File: src/rtl/piece_drop_ctrl.sv
// -----------------------------------------------------------------------------
// piece_drop_ctrl
//
// Movement controller for the falling piece of a block-stacking game. It owns
// the current piece position, turns gravity ticks and lateral requests into
// collision-check handshakes with the board, locks the piece when it can no
// longer fall, and respawns a new piece at the top.
//
// Parameters
//   BOARD_ROWS  playfield rows (row 0 = top)
//   BOARD_COLS  playfield columns (col 0 = left)
//   SPAWN_COL   column where every new piece appears
//
// Ports
//   clk                  clock, all logic on the rising edge
//   reset                synchronous, active-high reset
//   move_sig             gravity/drop tick, may stay high for many cycles
//   left_req, right_req  single-cycle lateral move requests
//   chk_req              collision-check request (registered)
//   chk_row, chk_col     cell being checked, stable while chk_req is high
//   chk_ack              board response strobe, honoured only while chk_req=1
//   chk_blocked          target cell occupied, valid with chk_ack
//   piece_row, piece_col current piece position
//   lock_pulse           one-cycle strobe while the piece is being locked
//   game_over            sticky until reset once a spawn cell is occupied
//   busy                 high in every state except IDLE
//   chk_timeout          one-cycle strobe when a check is abandoned unanswered
//
// Build option
//   DROP_TIMEOUT_EN  when defined, a check left unanswered for 255 cycles
//                    resolves as blocked and pulses chk_timeout. When not
//                    defined, checks wait forever and chk_timeout is tied 0.
// -----------------------------------------------------------------------------
module piece_drop_ctrl #(
  parameter int BOARD_ROWS = 20,
  parameter int BOARD_COLS = 10,
  parameter int SPAWN_COL  = 4
) (
  input  logic       clk,
  input  logic       reset,
  input  logic       move_sig,
  input  logic       left_req,
  input  logic       right_req,
  output logic       chk_req,
  output logic [4:0] chk_row,
  output logic [3:0] chk_col,
  input  logic       chk_ack,
  input  logic       chk_blocked,
  output logic [4:0] piece_row,
  output logic [3:0] piece_col,
  output logic       lock_pulse,
  output logic       game_over,
  output logic       busy,
  output logic       chk_timeout
);

  localparam logic [4:0] LAST_ROW = 5'(BOARD_ROWS - 1);
  localparam logic [3:0] LAST_COL = 4'(BOARD_COLS - 1);
  localparam logic [3:0] SPAWN_C  = 4'(SPAWN_COL);

  typedef enum logic [2:0] {
    S_SPAWN    = 3'd0,
    S_IDLE     = 3'd1,
    S_DOWN_CHK = 3'd2,
    S_SIDE_CHK = 3'd3,
    S_LOCK     = 3'd4,
    S_OVER     = 3'd5
  } state_t;

  state_t state;

  // A check completes either on a genuine acknowledge (only while a request
  // is outstanding, so stray acks are ignored) or on the optional timeout,
  // which is treated exactly like a blocked answer.
  logic ack_ok;
  logic to_hit;
  logic resolve;
  logic res_blocked;

  assign ack_ok      = chk_req & chk_ack;
  assign resolve     = ack_ok | to_hit;
  assign res_blocked = ack_ok ? chk_blocked : 1'b1;

`ifdef DROP_TIMEOUT_EN
  logic [7:0] to_cnt;

  // to_cnt holds the number of completed request cycles; the 255th cycle
  // without an answer is the one where it reads 254.
  assign to_hit = chk_req & ~chk_ack & (to_cnt == 8'd254);

  always_ff @(posedge clk) begin
    if (reset) begin
      to_cnt      <= '0;
      chk_timeout <= 1'b0;
    end else begin
      chk_timeout <= to_hit;
      if (!chk_req || resolve) begin
        to_cnt <= '0;
      end else begin
        to_cnt <= to_cnt + 8'd1;
      end
    end
  end
`else
  assign to_hit      = 1'b0;
  assign chk_timeout = 1'b0;
`endif

  // ---------------------------------------------------------------------------
  // Main controller. chk_row/chk_col are pure data and only meaningful while
  // chk_req is high, so they are loaded but never reset. The target of an
  // accepted move is parked in chk_row/chk_col and copied into the piece
  // position when the board reports the cell free.
  // ---------------------------------------------------------------------------
  always_ff @(posedge clk) begin
    if (reset) begin
      state      <= S_SPAWN;
      piece_row  <= '0;
      piece_col  <= SPAWN_C;
      chk_req    <= 1'b0;
      lock_pulse <= 1'b0;
      game_over  <= 1'b0;
      busy       <= 1'b1;
    end else begin
      lock_pulse <= 1'b0;

      case (state)
        S_SPAWN: begin
          if (!chk_req) begin
            // First cycle in SPAWN: ask whether the entry cell is free.
            chk_req <= 1'b1;
            chk_row <= '0;
            chk_col <= SPAWN_C;
          end else if (resolve) begin
            chk_req <= 1'b0;
            if (res_blocked) begin
              state     <= S_OVER;
              game_over <= 1'b1;
            end else begin
              state <= S_IDLE;
              busy  <= 1'b0;
            end
          end
        end

        S_IDLE: begin
          // Strict priority: only the highest-priority request present this
          // cycle is considered; the others are dropped.
          if (move_sig) begin
            busy <= 1'b1;
            if (piece_row == LAST_ROW) begin
              // Nothing below the bottom row, so lock without asking.
              state      <= S_LOCK;
              lock_pulse <= 1'b1;
            end else begin
              state   <= S_DOWN_CHK;
              chk_req <= 1'b1;
              chk_row <= piece_row + 5'd1;
              chk_col <= piece_col;
            end
          end else if (left_req) begin
            if (piece_col != 4'd0) begin
              state   <= S_SIDE_CHK;
              busy    <= 1'b1;
              chk_req <= 1'b1;
              chk_row <= piece_row;
              chk_col <= piece_col - 4'd1;
            end
          end else if (right_req) begin
            if (piece_col != LAST_COL) begin
              state   <= S_SIDE_CHK;
              busy    <= 1'b1;
              chk_req <= 1'b1;
              chk_row <= piece_row;
              chk_col <= piece_col + 4'd1;
            end
          end
        end

        S_DOWN_CHK: begin
          if (resolve) begin
            chk_req <= 1'b0;
            if (res_blocked) begin
              state      <= S_LOCK;
              lock_pulse <= 1'b1;
            end else begin
              piece_row <= chk_row;
              state     <= S_IDLE;
              busy      <= 1'b0;
            end
          end
        end

        S_SIDE_CHK: begin
          if (resolve) begin
            chk_req <= 1'b0;
            if (!res_blocked) begin
              piece_col <= chk_col;
            end
            state <= S_IDLE;
            busy  <= 1'b0;
          end
        end

        S_LOCK: begin
          // lock_pulse is high for this one cycle with the locked position
          // still visible; afterwards the next piece starts at the top.
          piece_row <= '0;
          piece_col <= SPAWN_C;
          state     <= S_SPAWN;
        end

        S_OVER: begin
          // Terminal until reset; every input is ignored.
        end

        default: begin
          state     <= S_SPAWN;
          piece_row <= '0;
          piece_col <= SPAWN_C;
          chk_req   <= 1'b0;
          busy      <= 1'b1;
        end
      endcase
    end
  end

  // Position must stay on the board and a pending check must not move.
  a_row_range: assert property (@(posedge clk) disable iff (reset)
    piece_row <= LAST_ROW);
  a_col_range: assert property (@(posedge clk) disable iff (reset)
    piece_col <= LAST_COL);
  a_chk_stable: assert property (@(posedge clk) disable iff (reset)
    (chk_req && !resolve) |=> (chk_req && $stable(chk_row) && $stable(chk_col)));

endmodule

File: config.mk
export PLATFORM = asap7
export DESIGN_NAME = piece_drop_ctrl
export DESIGN_NICKNAME = d
export VERILOG_FILES = /design/src/rtl/piece_drop_ctrl.sv
export SDC_FILE = /design/constraint.sdc
export NUM_CORES = 1
export LEC_CHECK = 0
export ABC_AREA = 1
export BUFFER_PORTS_ARGS = -buffer_cell BUFx2_ASAP7_75t_R
export CELL_PAD_IN_SITES_DETAIL_PLACEMENT = 0
export CELL_PAD_IN_SITES_GLOBAL_PLACEMENT = 1
export CORE_UTILIZATION = 48
export CORNER = BC
export DETAILED_ROUTE_END_ITERATION = 16
export HOLD_SLACK_MARGIN = 12.0
export PLACE_DENSITY = 0.87
export SLEW_MARGIN = 10
export SYNTH_ARGS = -nofsm -noshare
export SYNTH_HDL_FRONTEND = slang
export SYNTH_SLANG_ARGS = --single-unit
File: constraint.sdc
# times in ps, capacitances in fF
create_clock -name clk -period 270 [get_ports clk]
set_input_delay 54 -clock clk [delete_from_list [all_inputs] [get_ports clk]]
set_output_delay 54 -clock clk [all_outputs]
set_load 0.5 [all_outputs]
# After elaboration in Yosys (flattened, before gate mapping)
# Index checks and enable logic that the tools add are counted.
classes:
  add_sub_neg: 3
  mul: 0
  n_div: 0
  order_cmp: 0
  n_eq_ne: 19
  shift: 0
  n_mux: 56
  n_bitwise: 6
  n_reduce_logical: 14
op_table:
  columns: ["operator", "n"]
  rows:
  - ["5-bit two-way mux", 9]
  - ["3-bit two-way mux", 12]
  - ["4-bit two-way mux", 9]
  - ["5-bit case mux with 2 select lines", 2]
  - ["1-bit two-way mux", 18]
  - ["4-bit != test, second input constant", 4]
  - ["4-bit case mux with 2 select lines", 2]
  - ["3-bit case mux with 5 select lines", 1]
  - ["2-bit != test, second input constant", 7]
  - ["6-bit AND reduction", 2]
  - ["8-bit AND reduction", 1]
  - ["4-bit OR reduction", 2]
  - ["7-bit AND reduction", 1]
  - ["3-bit by 2-bit == test with 1-bit output, second input constant", 2]
  - ["3-bit == test, second input constant", 2]
  - ["3-bit AND reduction", 2]
  - ["5-bit by 1-bit adder with 5-bit output, second input constant", 1]
  - ["5-bit == test, second input constant", 1]
  - ["1-bit NOT", 5]
  - ["1-bit case mux with 5 select lines", 1]
  - ["4-bit by 1-bit adder with 4-bit output, second input constant", 1]
  - ["1-bit case mux with 4 select lines", 1]
  - ["4-bit AND reduction", 1]
  - ["4-bit nonzero test", 1]
  - ["other kinds (9)", 10]
totals:
  reg_bits: 25
  latchBits: 0
  mem_bits_rw: 0
  romBits: 0
  input_bits: 7
  out_inout_bits: 23
  word_cells: 107
  n_memories: 0

# Longest topological paths before layout
# Gate-level depths: netlist of the first run.
logic_depth:
  ltp_word: 6
  depth_mapped: 9
  depth_no_buf: 8

# Least setup slack after synthesis of the first run
# Ideal clock, no wire load.
synth_path:
  kind: "reg2reg"
  start: "register state[0]"
  end: "register chk_col[2]"
  setup_ps: 15.3
  t_arrival_ps: 177.3
  slack_ps: 77.4
  path_stages_with_launch: 9
  period_less_slack_ps: 192.6
  cell_sequence: "DFFHQNx1 INVx6 NAND3x2 INVx6 NAND2x2 NAND2x2 NOR2x2 INVx3 OAI21x1"
synth_between:
  elab_chain_cells: 3
  word_cells_on_any_way: 10
  cone_classes: "6 x eq/ne; 1 x mux; 3 x reduce/logical"
synth_rtl:
  columns: ["item", "line_no", "rtl"]
  rows:
  - ["start, declared", "70", "state_t state;"]
  - ["start signal, assigned", "117", "state <= S_SPAWN;"]
  - ["start signal, assigned", "137", "state <= S_OVER;"]
  - ["start signal, assigned", "140", "state <= S_IDLE;"]
  - ["3-bit by 1-bit == test with 1-bit output or 3-bit zero test (tied branches)", "127", "case (state)"]
  - ["4-bit != test (no source line), or another cell as far along", null, null]
  - ["7-bit AND reduction (no source line)", null, null]
  - ["end signal, assigned", "159", "chk_col <= piece_col;"]
  - ["end signal, assigned", "167", "chk_col <= piece_col - 4'd1;"]
  - ["end signal, assigned", "175", "chk_col <= piece_col + 4'd1;"]
  - ["end, declared", "46", "output logic [3:0] chk_col,"]
# Parallel ways exist; a longest one is shown, timed or not.
# A chain may end at the register's enable or synchronous reset.

# Final worst setup path of the first run
layout_path:
  start: "register state[2]"
  end: "register chk_row[2]"
layout_between:
  elab_chain_cells: 3
  word_cells_on_any_way: 10
  cone_classes: "6 x eq/ne; 1 x mux; 3 x reduce/logical"
layout_rtl:
  columns: ["item", "line_no", "rtl"]
  rows:
  - ["3-bit by 1-bit == test with 1-bit output or 3-bit zero test (tied branches)", "127", null]
  - ["4-bit != test (no source line), or another cell as far along", null, null]
  - ["7-bit AND reduction (no source line)", null, null]
  - ["end signal, assigned", "158", "chk_row <= piece_row + 5'd1;"]
  - ["end signal, assigned", "166", "chk_row <= piece_row;"]
  - ["end signal, assigned", "174", "chk_row <= piece_row;"]
  - ["end, declared", "45", "output logic [4:0] chk_row,"]
# Parallel ways exist; a longest one is shown, timed or not.

==> results of run 1 <==
worst min-delay path, cell delays in order:
cell	delay (ps)
BUFx2_ASAP7_75t_R	11
INVx1_ASAP7_75t_R	10
OA21x2_ASAP7_75t_R	15
metrics by stage:
step	total power [uW]	setup WS (ps)	util	instances
detailed placement	736	49.2	0.549	301
global placement	738	49.4	0.549	301
global route	822	38.2	0.554	305
floorplan	673	77.4	-	224
finish	794	47.2	0.554	305
CTS	797	48.3	0.554	305
worst max-delay path by stage:
stage / slack, ps / startpoint / end
after detailed placement: 49 / state[2] / chk_col[2]
after global placement: 49 / state[2] / chk_col[2]
after floorplan: 77 / state[0] / chk_col[2]
after CTS: 48 / state[2] / chk_row[2]
after global routing: 38 / state[2] / chk_row[2]
final: 47 / state[2] / chk_row[2]
state kept, by name, summed over array words and instances (netlist names):
name        count
piece_col       4
busy            1
chk_col         4
state           3
game_over       1
chk_req         1
lock_pulse      1
chk_row         5
piece_row       5
report_power, final:
group | leakage, uW | total, uW | internal [uW] | switching, uW
registers | 0.00400 | 265 | 214 | 51.8
logic | 0.0138 | 464 | 191 | 273
clock network | 0.000174 | 64.4 | 20.0 | 44.4
total | 0.0180 | 794 | 425 | 369
layout by cell type, fill, tap and decap left out:
master	synthesis	layout
INVx1_ASAP7_75t_R	36	36
BUFx2_ASAP7_75t_R	3	32
OAI21x1_ASAP7_75t_R	26	26
DFFHQNx1_ASAP7_75t_R	25	25
NAND2x1_ASAP7_75t_R	23	23
NOR2x1_ASAP7_75t_R	20	20
AO21x1_ASAP7_75t_R	15	15
OA21x2_ASAP7_75t_R	13	13
NAND3x1_ASAP7_75t_R	9	9
AOI21x1_ASAP7_75t_R	9	9
NOR2x2_ASAP7_75t_R	6	6
INVx2_ASAP7_75t_R	5	5
NAND2x2_ASAP7_75t_R	5	5
AND3x1_ASAP7_75t_R	5	5
AND2x2_ASAP7_75t_R	3	3
XOR2x2_ASAP7_75t_R	2	2
INVx3_ASAP7_75t_R	2	2
INVx6_ASAP7_75t_R	2	2
NOR3x1_ASAP7_75t_R	2	2
XNOR2x2_ASAP7_75t_R	2	2
NAND3x2_ASAP7_75t_R	1	1
AOI211x1_ASAP7_75t_R	1	1
AND4x1_ASAP7_75t_R	1	1
OAI22x1_ASAP7_75t_R	1	1
OR4x1_ASAP7_75t_R	1	1
OR2x2_ASAP7_75t_R	1	1
FAx1_ASAP7_75t_R	1	1
TIELOx1_ASAP7_75t_R	1	1
BUFx3_ASAP7_75t_R	0	1
cell usage after synthesis:
library cell	number	area share
OR2x2_ASAP7_75t_R	1	0.0033
OR4x1_ASAP7_75t_R	1	0.0038
AO21x1_ASAP7_75t_R	15	0.049
OA21x2_ASAP7_75t_R	13	0.050
FAx1_ASAP7_75t_R	1	0.0077
OAI22x1_ASAP7_75t_R	1	0.0055
AOI211x1_ASAP7_75t_R	1	0.0066
INVx3_ASAP7_75t_R	2	0.0055
INVx6_ASAP7_75t_R	2	0.0088
INVx1_ASAP7_75t_R	36	0.059
AND4x1_ASAP7_75t_R	1	0.0038
XOR2x2_ASAP7_75t_R	2	0.012
BUFx12f_ASAP7_75t_R	1	0.0098
NOR2x1_ASAP7_75t_R	20	0.066
NAND3x1_ASAP7_75t_R	9	0.054
BUFx6f_ASAP7_75t_R	2	0.011
NOR2x2_ASAP7_75t_R	6	0.033
NAND2x1_ASAP7_75t_R	23	0.075
AND3x1_ASAP7_75t_R	5	0.016
NAND2x2_ASAP7_75t_R	5	0.027
OAI21x1_ASAP7_75t_R	26	0.11
AOI21x1_ASAP7_75t_R	9	0.039
XNOR2x2_ASAP7_75t_R	2	0.012
BUFx2_ASAP7_75t_R	3	0.0082
NOR3x1_ASAP7_75t_R	2	0.012
NAND3x2_ASAP7_75t_R	1	0.011
TIELOx1_ASAP7_75t_R	1	0.0016
DFFHQNx1_ASAP7_75t_R	25	0.27
INVx2_ASAP7_75t_R	5	0.011
AND2x2_ASAP7_75t_R	3	0.0098
per-layer routing:
| layer | global-route usage | vias to the layer above | part of all wire |
|---|---|---|---|
| M1 | - | 757 | - |
| M2 | 0.157 | 1003 | 0.38 |
| M3 | 0.146 | 84 | 0.50 |
| M4 | 0.0171 | 22 | 0.068 |
| M5 | 0.0246 | 0 | 0.045 |
| M6 | 0 | 0 | 0 |
| M7 | 0 | - | 0 |
final cells by class:
cell class	count	area (um^2)
Clock buffer	4	0.292
Fill cell	307	24.1
Inverter	45	2.25
Multi-Input combinational cell	147	16.3
Sequential cell	25	7.29
Tap cell	54	1.57
Tie cell	1	0.0437
Timing Repair Buffer	29	2.13
cells by family after synthesis:
family	synth area share
buffers and inverters	0.113
AOI/OAI and AO/OA	0.264
adders and majority gates	0.00766
other	0.00164
and+or+nand+nor	0.316
DFF	0.274
xor gates and xnor gates	0.0241
==> impl_metrics.py, run 1 <==
metrics = {
    "outcome": {
        "outcome": "finished, final reports clean",
    },
    "sta": {
        "timing.hold.ws_ps": 38.5,
        "setup-tns-final_ps": 0,
        "slew_headroom": 0.758,
        "timing.final.crit_share": 0.825,
        "timing.final.crit_period_ps": 223,
        "tightestPinTransition_ps": 77.5,
        "max_slew_vio_count": 0,
        "hold_viol_final": 0,
        "clock.fmax_mhz": 4490,
        "setup-violations-final": 0,
        "setup_repair_after_global_routing_missed_its_margin": "no",
        "skew_ps": 3.70,
    },
    "drt": {
        "drt-wirelength-per-cell_um": 1.59,
        "wl_m3_um": 242,
        "vias": 1866,
        "drt_pre_antenna_iters": 2,
        "totalWireLength_um": 486,
        "initialDrtViolationCount": 16,
        "vias_per_cell": 6.12,
        "drt_drc_violations_left": 0,
        "dr_wl_m4_um": 33,
        "wl_m2_um": 187,
        "drtAntennaViolNets": 0,
    },
    "cts": {
        "cts_buffers": 3,
        "postCtsSetupRepairBufs": 0,
        "cts-hold-fix-buffers": 0,
        "postCtsResizedCells": 0,
        "cts_root_buffer": "BUFx2_ASAP7_75t_R",
        "clk_latency_worst_skew_pair_ps": 38,
        "cts.sink_count": 25,
        "tritoncts_clock_tree": "done",
        "cts_htree_levels": 1,
        "cts-root-to-sink-buffers": 2,
        "path_clk_slew_ps": 33,
    },
    "critical_path": {
        "crit_path_max_fanout": 11,
        "timing.critical_path.depth": 7,
        "rr_endpoint": "chk_row[2]",
        "startpoint_of_the_worst_register_to_register_path": "state[2]",
        "reg2regPathDepth": 7,
        "timing.critical_path.required_ps": 299,
        "total_buffers_and_inverters_traversed_by_the_critical_path": 1,
        "worstSetupStartpointType": "flip-flop",
        "minimum_setup_slack_among_reg_to_reg_paths_ps": 47,
        "startpoint_to_endpoint_class_of_the_critical_path": "reg -> reg",
        "crit_path_end_kind": "flip-flop",
        "slowest_stage": "DFFHQNx1_ASAP7_75t_R",
        "crit_chain": "NAND3x2 -> NOR2x2 -> NAND2x2 -> NAND2x2 -> NOR2x2 -> INVx3 -> OAI21x1",
        "crit_arrival_ps": 252,
        "timing.critical_path.max_delay_family": "simple AND/OR/NAND/NOR gates",
        "cp_slowest_stage_delay_ps": 71,
    },
    "placement": {
        "placement.io_buffers": 28,
        "routabilityCongestion": 0.518,
        "post_dp_cell_area_um2": 29.6,
        "dp_hpwl_um": 392,
    },
    "global_routing": {
        "globalRoute.totalOverflow": 0,
        "grt_util_all_layers": 0.0713,
        "grt_first_pass_wirelength_um": 817,
        "grt_max_degree": 15,
        "first_global_vias": 1835,
    },
    "layout": {
        "antenna-diode-count": 0,
        "net_total_in_the_final_layout": 260,
        "postLayoutCellArea_um2": 29.9,
        "share_of_cells_above_drive_strength_1": 0.299,
        "area_overhead_vs_synth_pct": 12.1,
    },
    "worst_hold_path": {
        "worstHoldPathCells": 3,
        "hold_crit_class": "in -> reg",
        "min_from": "reset",
        "min_delay_endpoint": "game_over",
    },
    "logic_synthesis": {
        "synth.distinct_cells": 30,
        "yosysWarnings": 1,
        "syn_inst": 224,
        "mappedNetlistArea_um2": 26.7,
        "synth.avg_cell_area_um2": 0.119,
        "seq_total_area_yosys": 0.274,
        "syn-num-nets": 232,
        "ys_seq_elements": 25,
    },
    "die": {
        "fp.dieArea_um2": 89.3,
        "die_w_um": 9.45,
        "initial_utilization": 0.494,
        "core_region_area_um2": 53.9,
        "top_level_ports": 30,
        "die-height_um": 9.45,
        "floorplan.rows": 27,
    },
    "run": {
        "cap_viol_max_count": 0,
    },
    "pwr": {
        "power.density_mw_per_mm2": 26600,
        "leakagePower_uw": 0.0180,
        "max-vdd-ir-drop_mv": 4.82,
    },
}
(Power assumes the default switching activity.)
==> run 2: changes to the inputs <==
--- a/config.mk
+++ b/config.mk
@@ -5,15 +5,15 @@
 export SDC_FILE = /design/constraint.sdc
 export NUM_CORES = 1
 export LEC_CHECK = 0
-export ABC_AREA = 1
+export ABC_AREA = 0
 export BUFFER_PORTS_ARGS = -buffer_cell BUFx2_ASAP7_75t_R
 export CELL_PAD_IN_SITES_DETAIL_PLACEMENT = 0
 export CELL_PAD_IN_SITES_GLOBAL_PLACEMENT = 1
-export CORE_UTILIZATION = 48
+export CORE_UTILIZATION = 39
 export CORNER = BC
 export DETAILED_ROUTE_END_ITERATION = 16
 export HOLD_SLACK_MARGIN = 12.0
-export PLACE_DENSITY = 0.87
+export PLACE_DENSITY = 0.78
 export SLEW_MARGIN = 10
 export SYNTH_ARGS = -nofsm -noshare
 export SYNTH_HDL_FRONTEND = slang
==> constraint.sdc (replaced) <==
# times in ps, capacitances in fF
create_clock -name clk -period 190 [get_ports clk]
set_input_delay 38 -clock clk [delete_from_list [all_inputs] [get_ports clk]]
set_output_delay 38 -clock clk [all_outputs]
set_load 0.5 [all_outputs]
==> run 2 against run 1 <==
Compared with the run above: register-to-register slack got worse by 42 ps; combinational power down 20%; area after synthesis is 20% lower; clock skew hardly changed; clock power rose by 38%; sequential power hardly changed; wire length decreased by 5.3%; sequential cell count stayed put; utilization fell by 3.9 points; total power is 8.5% lower; first-iteration DRC count is 19% lower; cell count is 7.2% lower; critical endpoint is now chk_col[2].
==> impl_metrics.py, run 2 <==
metrics = {
    "logic_synthesis": {
        "async_flop_share": 0,
        "mappedNetlistArea_um2": 21.4,
        "most_used_flip_flop_cell_after_synthesis": "DFFHQNx1_ASAP7_75t_R",
        "post_synthesis_cell_type_with_the_largest_combined_area": "DFFHQNx1_ASAP7_75t_R",
        "yosysWarnings": 1,
        "yosys-top-cells-count": "INVx1_ASAP7_75t_R (30), DFFHQNx1_ASAP7_75t_R (25), OA21x2_ASAP7_75t_R (15)",
        "synthMostInstantiatedCell": "INVx1_ASAP7_75t_R",
        "syn-num-nets": 184,
        "synth.area.top_cells": "DFFHQNx1_ASAP7_75t_R (34%), OA21x2_ASAP7_75t_R (7.1%), INVx1_ASAP7_75t_R (6.1%)",
        "synth.top_cell.area_share": 0.340,
        "seq_total_area_yosys": 0.340,
        "syn_inst": 176,
        "synth.distinct_cells": 33,
        "ys_seq_elements": 25,
        "synth.avg_cell_area_um2": 0.122,
    },
    "global_routing": {
        "first_global_vias": 1633,
        "m4_resource_use_gr": 0.0275,
        "grt_max_degree": 14,
        "grt_first_pass_wirelength_um": 727,
        "globalRoute.totalOverflow": 0,
        "gr-usage-m2": 0.144,
        "grt_util_all_layers": 0.0652,
        "grt_busiest_layer": "M2",
        "use_m3": 0.131,
    },
    "run": {
        "cap_viol_max_count": 0,
    },
    "die": {
        "top_level_ports": 30,
        "initial_utilization": 0.400,
        "floorplan.rows": 27,
        "die-height_um": 9.41,
        "fp.dieArea_um2": 88.6,
        "core_region_area_um2": 53.5,
        "die_w_um": 9.41,
    },
    "cts": {
        "cts_buffers": 3,
        "cts_root_buffer": "BUFx2_ASAP7_75t_R",
        "clk_latency_worst_skew_pair_ps": 37,
        "cts.sink_count": 25,
        "cts_htree_levels": 1,
        "cts-root-to-sink-buffers": 2,
        "path_clk_slew_ps": 31,
        "tritoncts_clock_tree": "done",
    },
    "drt": {
        "dr_wl_m4_um": 41,
        "drt_drc_violations_left": 0,
        "wl_m3_um": 221,
        "vias_per_cell": 6.25,
        "drtAntennaViolNets": 0,
        "vias": 1768,
        "totalWireLength_um": 460,
        "drt-wirelength-per-cell_um": 1.63,
        "initialDrtViolationCount": 13,
        "drt_pre_antenna_iters": 3,
        "wl_m2_um": 188,
    },
    "sta": {
        "tightestPinTransition_ps": 46.4,
        "clock.fmax_mhz": 5430,
        "slew_headroom": 0.855,
        "setup-violations-final": 0,
        "hold_viol_final": 0,
        "max_slew_vio_count": 0,
        "timing.final.crit_period_ps": 184,
        "timing.hold.ws_ps": 28.1,
        "timing.final.crit_share": 0.970,
        "skew_ps": 3.74,
        "setup_repair_after_global_routing_missed_its_margin": "no",
    },
    "placement": {
        "post_dp_cell_area_um2": 26.7,
        "place.detailed.instances": 276,
        "routabilityCongestion": 0.539,
        "placement.io_buffers": 28,
        "dp_hpwl_um": 354,
    },
    "worst_hold_path": {
        "min_from": "reset",
        "hold_crit_class": "in -> reg",
        "worstHoldPathCells": 3,
        "min_delay_endpoint": "chk_req",
    },
    "outcome": {
        "outcome": "finished, final reports clean",
    },
    "layout": {
        "layout_top_registers": "chk_row: 5 flops, piece_row: 5 flops",
        "area_overhead_vs_synth_pct": 28.6,
        "postLayoutCellArea_um2": 27.6,
        "antenna-diode-count": 0,
        "net_total_in_the_final_layout": 238,
        "layout.cells.most_common_list": "BUFx2_ASAP7_75t_R (32), INVx1_ASAP7_75t_R (30), DFFHQNx1_ASAP7_75t_R (23), BUFx3_ASAP7_75t_R (22), OA21x2_ASAP7_75t_R (15)",
        "share_of_cells_above_drive_strength_1": 0.454,
        "finish.cell_count_without_fillers": 283,
        "commonest_non_fill_non_tap_cell_in_the_layout": "BUFx2_ASAP7_75t_R",
    },
    "critical_path": {
        "reg2regPathDepth": 7,
        "cp_slowest_stage_delay_ps": 54,
        "crit_chain": "BUFx6f -> FAx1 -> XOR2x2 -> AND2x2 -> XNOR2x2 -> OR3x1 -> OA21x2",
        "minimum_setup_slack_among_reg_to_reg_paths_ps": 6,
        "rr_endpoint": "chk_col[2]",
        "crit_arrival_ps": 225,
        "timing.critical_path.required_ps": 231,
        "crit_path_end_kind": "flip-flop",
        "worstSetupStartpointType": "flip-flop",
        "startpoint_to_endpoint_class_of_the_critical_path": "reg -> reg",
        "startpoint_of_the_worst_register_to_register_path": "piece_col[0]",
        "slowest_stage": "DFFHQNx2_ASAP7_75t_R",
        "crit_path_max_fanout": 4,
    },
    "pwr": {
        "power.density_mw_per_mm2": 26400,
        "max-vdd-ir-drop_mv": 6.58,
        "post-layout-total-power_uw": 727,
        "leakagePower_uw": 0.0195,
    },
}
==> run 2: cell types whose count changed after synthesis, sizes merged, moves of 3 or more <==
cell	before	now
AO22	0	5
OAI21	26	3
OR3	0	13
INV	45	31
XNOR2	2	5
NOR2	26	8
AND4	1	6
AOI21	9	6
NAND2	28	6
OR5	0	5
OA211	0	3
NAND3	10	3
AND2	3	7
==> run 2: timing repair <==
item	4_1_cts	5_1_grt
setup buffers	0	2
gates resized for setup	0	4
hold buffers	0	0
hold endpoints to repair	0	0
setup endpoints to repair	0	7
==> run 2: cell type report <==
type	count	area, um^2
Timing Repair Buffer	53	4.40
Fill cell	305	26.0
Tie cell	1	0.0437
Multi-Input combinational cell	115	12.5
Tap cell	54	1.57
Sequential cell	25	7.32
Clock buffer	4	0.292
Inverter	31	1.41
==> run 2: stage by stage <==
step | util | setup TNS (ps) | setup slack [ps]
floorplan | - | 0 | 2.09
detailed placement | 0.498 | -5.21 | -5.21
finish | 0.515 | 0 | 5.73
global route | 0.515 | 0 | 1.22
CTS | 0.504 | 0 | 1.61
global placement | 0.498 | -3.41 | -3.41
==> run 2: cell families after synthesis <==
logic type      share of synthesized area
simple gates                        0.266
compound gates                      0.244
buf+inv                            0.0864
flops                               0.340
xor+xnor                           0.0524
fa+ha+maj                         0.00952
other cells                       0.00204
==> run 2: where the power goes <==
group          total (uW)  switching, uW  internal [uW]
Clock                88.7           60.3           28.4
Sequential            267           21.0            246
Combinational         371            196            175
Total                 727            278            449
==> run 2: how the worst max path moves through the flow <==
stage,startpoint,end,slack (ps),cells past startpoint
floorplan,piece_col[0],chk_col[2],2,6
finish,piece_col[0],chk_col[2],6,7
CTS,piece_col[0],chk_col[2],2,6
global placement,left_req,chk_col[2],-3,8
global route,piece_col[0],chk_col[2],1,7
detailed placement,left_req,chk_col[2],-5,8
==> run 2: critical path: cells and delay by family, from the launching register on <==
kind,cells,cell delay [ps]
flops,1,54
xor+xnor,2,51
simple gates,2,34
buf+inv,1,18
fa+ha+maj,1,17
compound gates,1,13
==> run 2: routing by layer <==
layer  part of all wire  up-vias
M7                    0        -
M6                    0        0
M5                0.022        0
M4                0.089       16
M3                 0.48       88
M2                 0.41      955
M1                    -      709
==> run 3: changes to the inputs <==
--- a/config.mk
+++ b/config.mk
@@ -9,11 +9,12 @@
 export BUFFER_PORTS_ARGS = -buffer_cell BUFx2_ASAP7_75t_R
 export CELL_PAD_IN_SITES_DETAIL_PLACEMENT = 0
 export CELL_PAD_IN_SITES_GLOBAL_PLACEMENT = 1
-export CORE_UTILIZATION = 39
+export CORE_UTILIZATION = 48
 export CORNER = BC
+export CTS_BUF_LIST = BUFx4_ASAP7_75t_R
 export DETAILED_ROUTE_END_ITERATION = 16
 export HOLD_SLACK_MARGIN = 12.0
-export PLACE_DENSITY = 0.78
+export PLACE_DENSITY = 0.89
 export SLEW_MARGIN = 10
 export SYNTH_ARGS = -nofsm -noshare
 export SYNTH_HDL_FRONTEND = slang
==> constraint.sdc (replaced) <==
# times in ps, capacitances in fF
create_clock -name clk -period 240 [get_ports clk]
set_input_delay 48 -clock clk [delete_from_list [all_inputs] [get_ports clk]]
set_output_delay 48 -clock clk [all_outputs]
set_load 0.5 [all_outputs]
==> run 3 against run 2 <==
Compared with the run above: fmax shrank 6.6%; cell area shrank 8.6%; sequential cell count is the same; via count shrank 4.1%; cell count shrank 9.9%; hold slack gained 3.7 ps; non-clock buffer count shrank 21; largest cell class unchanged.
==> impl_metrics.py, run 3 (synthesized netlist as in run 2, its figures left out) <==
metrics = {
    "layout": {
        "share_of_cells_above_drive_strength_1": 0.386,
        "commonest_non_fill_non_tap_cell_in_the_layout": "INVx1_ASAP7_75t_R",
        "multi_input_area_um2": 12.2,
        "layout_top_registers": "chk_row: 5 flops, piece_row: 5 flops",
        "layout.area.seq_um2": 7.29,
        "net_total_in_the_final_layout": 216,
        "layout.cells.most_common_list": "INVx1_ASAP7_75t_R (30), BUFx2_ASAP7_75t_R (28), DFFHQNx1_ASAP7_75t_R (25), OA21x2_ASAP7_75t_R (15), AO21x1_ASAP7_75t_R (11)",
        "area_overhead_vs_synth_pct": 17.5,
        "finish.utilization": 0.585,
        "final.fill_count": 243,
        "antenna-diode-count": 0,
        "finish.cell_count_without_fillers": 255,
    },
    "sta": {
        "skew_ps": 2.57,
        "slew_headroom": 0.807,
        "setup_repair_after_global_routing_missed_its_margin": "no",
        "finalWorstSetupSlack_ps": 42.7,
        "timing.hold.ws_ps": 31.7,
        "max_slew_vio_count": 0,
        "setup-violations-final": 0,
        "timing.final.crit_period_ps": 197,
        "hold_viol_final": 0,
        "setup-tns-final_ps": 0,
        "timing.final.crit_share": 0.822,
        "clock.fmax_mhz": 5070,
        "tightestPinTransition_ps": 61.8,
    },
    "cts": {
        "clk_latency_worst_skew_pair_ps": 41,
        "path_clk_slew_ps": 21,
        "cts.sink_count": 25,
        "cts-root-to-sink-buffers": 2,
        "cts-hold-fix-buffers": 0,
        "cts_buffers": 3,
        "tritoncts_clock_tree": "done",
        "postCtsSetupRepairBufs": 0,
        "cts_htree_levels": 1,
        "postCtsResizedCells": 0,
        "cts_root_buffer": "BUFx4_ASAP7_75t_R",
    },
    "die": {
        "top_level_ports": 30,
        "core_region_area_um2": 43.0,
        "floorplan.rows": 24,
        "die-height_um": 8.68,
        "die_w_um": 8.68,
        "fp.dieArea_um2": 75.4,
        "initial_utilization": 0.498,
    },
    "global_routing": {
        "first_global_vias": 1635,
        "globalRoute.totalOverflow": 0,
        "grt_first_pass_wirelength_um": 746,
        "grt_util_all_layers": 0.0767,
        "grt_max_degree": 14,
    },
    "critical_path": {
        "crit_path_max_fanout": 7,
        "timing.critical_path.required_ps": 281,
        "crit_path_end_kind": "flip-flop",
        "startpoint_to_endpoint_class_of_the_critical_path": "reg -> reg",
        "crit_arrival_ps": 238,
        "worstSetupStartpointType": "flip-flop",
    },
    "pwr": {
        "leakagePower_uw": 0.0166,
        "power.density_mw_per_mm2": 22100,
        "power_switching_uw": 213,
        "clock_power_share": 0.161,
        "switching_share": 0.382,
        "max-vdd-ir-drop_mv": 4.58,
        "seqPwrFrac": 0.371,
        "internal_power_uw": 344,
        "power_frac_comb": 0.468,
    },
    "placement": {
        "place_worst_setup_slack_ps": 24.9,
        "placement.io_buffers": 28,
        "place.detailed.instances": 251,
        "dp_hpwl_um": 352,
        "routabilityCongestion": 0.491,
    },
    "outcome": {
        "outcome": "finished, final reports clean",
    },
    "drt": {
        "drt-wirelength-per-cell_um": 1.79,
        "drt_drc_violations_left": 0,
        "drt_pre_antenna_iters": 2,
        "drtAntennaViolNets": 0,
        "vias": 1695,
        "vias_per_cell": 6.65,
        "initialDrtViolationCount": 19,
        "totalWireLength_um": 457,
    },
    "run": {
        "cap_viol_max_count": 0,
    },
    "worst_hold_path": {
        "hold_crit_class": "in -> reg",
    },
}
run 3: layout make-up:
type	instances	share of cell area
repair buffers	32	0.0949
well taps	48	0.0556
multi-input cells	114	0.486
flip-flops and latches	25	0.289
tie cells	1	0.00174
inverters	31	0.0561
clock buffers	4	0.0162
run 3: worst paths after layout:
check	from	end	slack, ps	depth (start not counted)
worst max-delay path	piece_col[0]	chk_col[2]	43	6
worst min-delay path	reset	lock_pulse	32	3
worst max register to register	piece_col[0]	chk_col[2]	43	6
worst min register to register	game_over	game_over	47	2
run 3: metal layers:
layer | up-vias | track usage | wire [um] | share of wire
M1 | 662 | - | - | -
M2 | 897 | 0.160 | 159 | 0.35
M3 | 112 | 0.164 | 238 | 0.52
M4 | 24 | 0.0232 | 41 | 0.090
M5 | 0 | 0.0232 | 17 | 0.037
M6 | 0 | 0 | 0 | 0
M7 | - | 0 | 0 | 0
run 3: power by group through the flow:
stage               Sequential [uW]  Clock (uW)  Combinational (uW)
floorplan                       217           0                 207
global placement                213           0                 256
detailed placement              213           0                 259
CTS                             207        89.1                 260
global route                    208        93.0                 274
finish                          207        89.8                 261
run 3: metrics by stage:
step,area (um^2),power (uW)
final,25.2,557
after CTS,25.2,556
after floorplan,21.4,424
after global routing,25.2,574
after detailed placement,24.8,472
after global placement,24.8,469
run 3: worst max-delay path, cell delays in order, from the launching register on:
cell and delay [ps]:
DFFHQNx1_ASAP7_75t_R 61, FAx1_ASAP7_75t_R 31, XOR2x2_ASAP7_75t_R 31, AND2x2_ASAP7_75t_R 15
XNOR2x2_ASAP7_75t_R 24, OR3x1_ASAP7_75t_R 21, OA21x2_ASAP7_75t_R 13
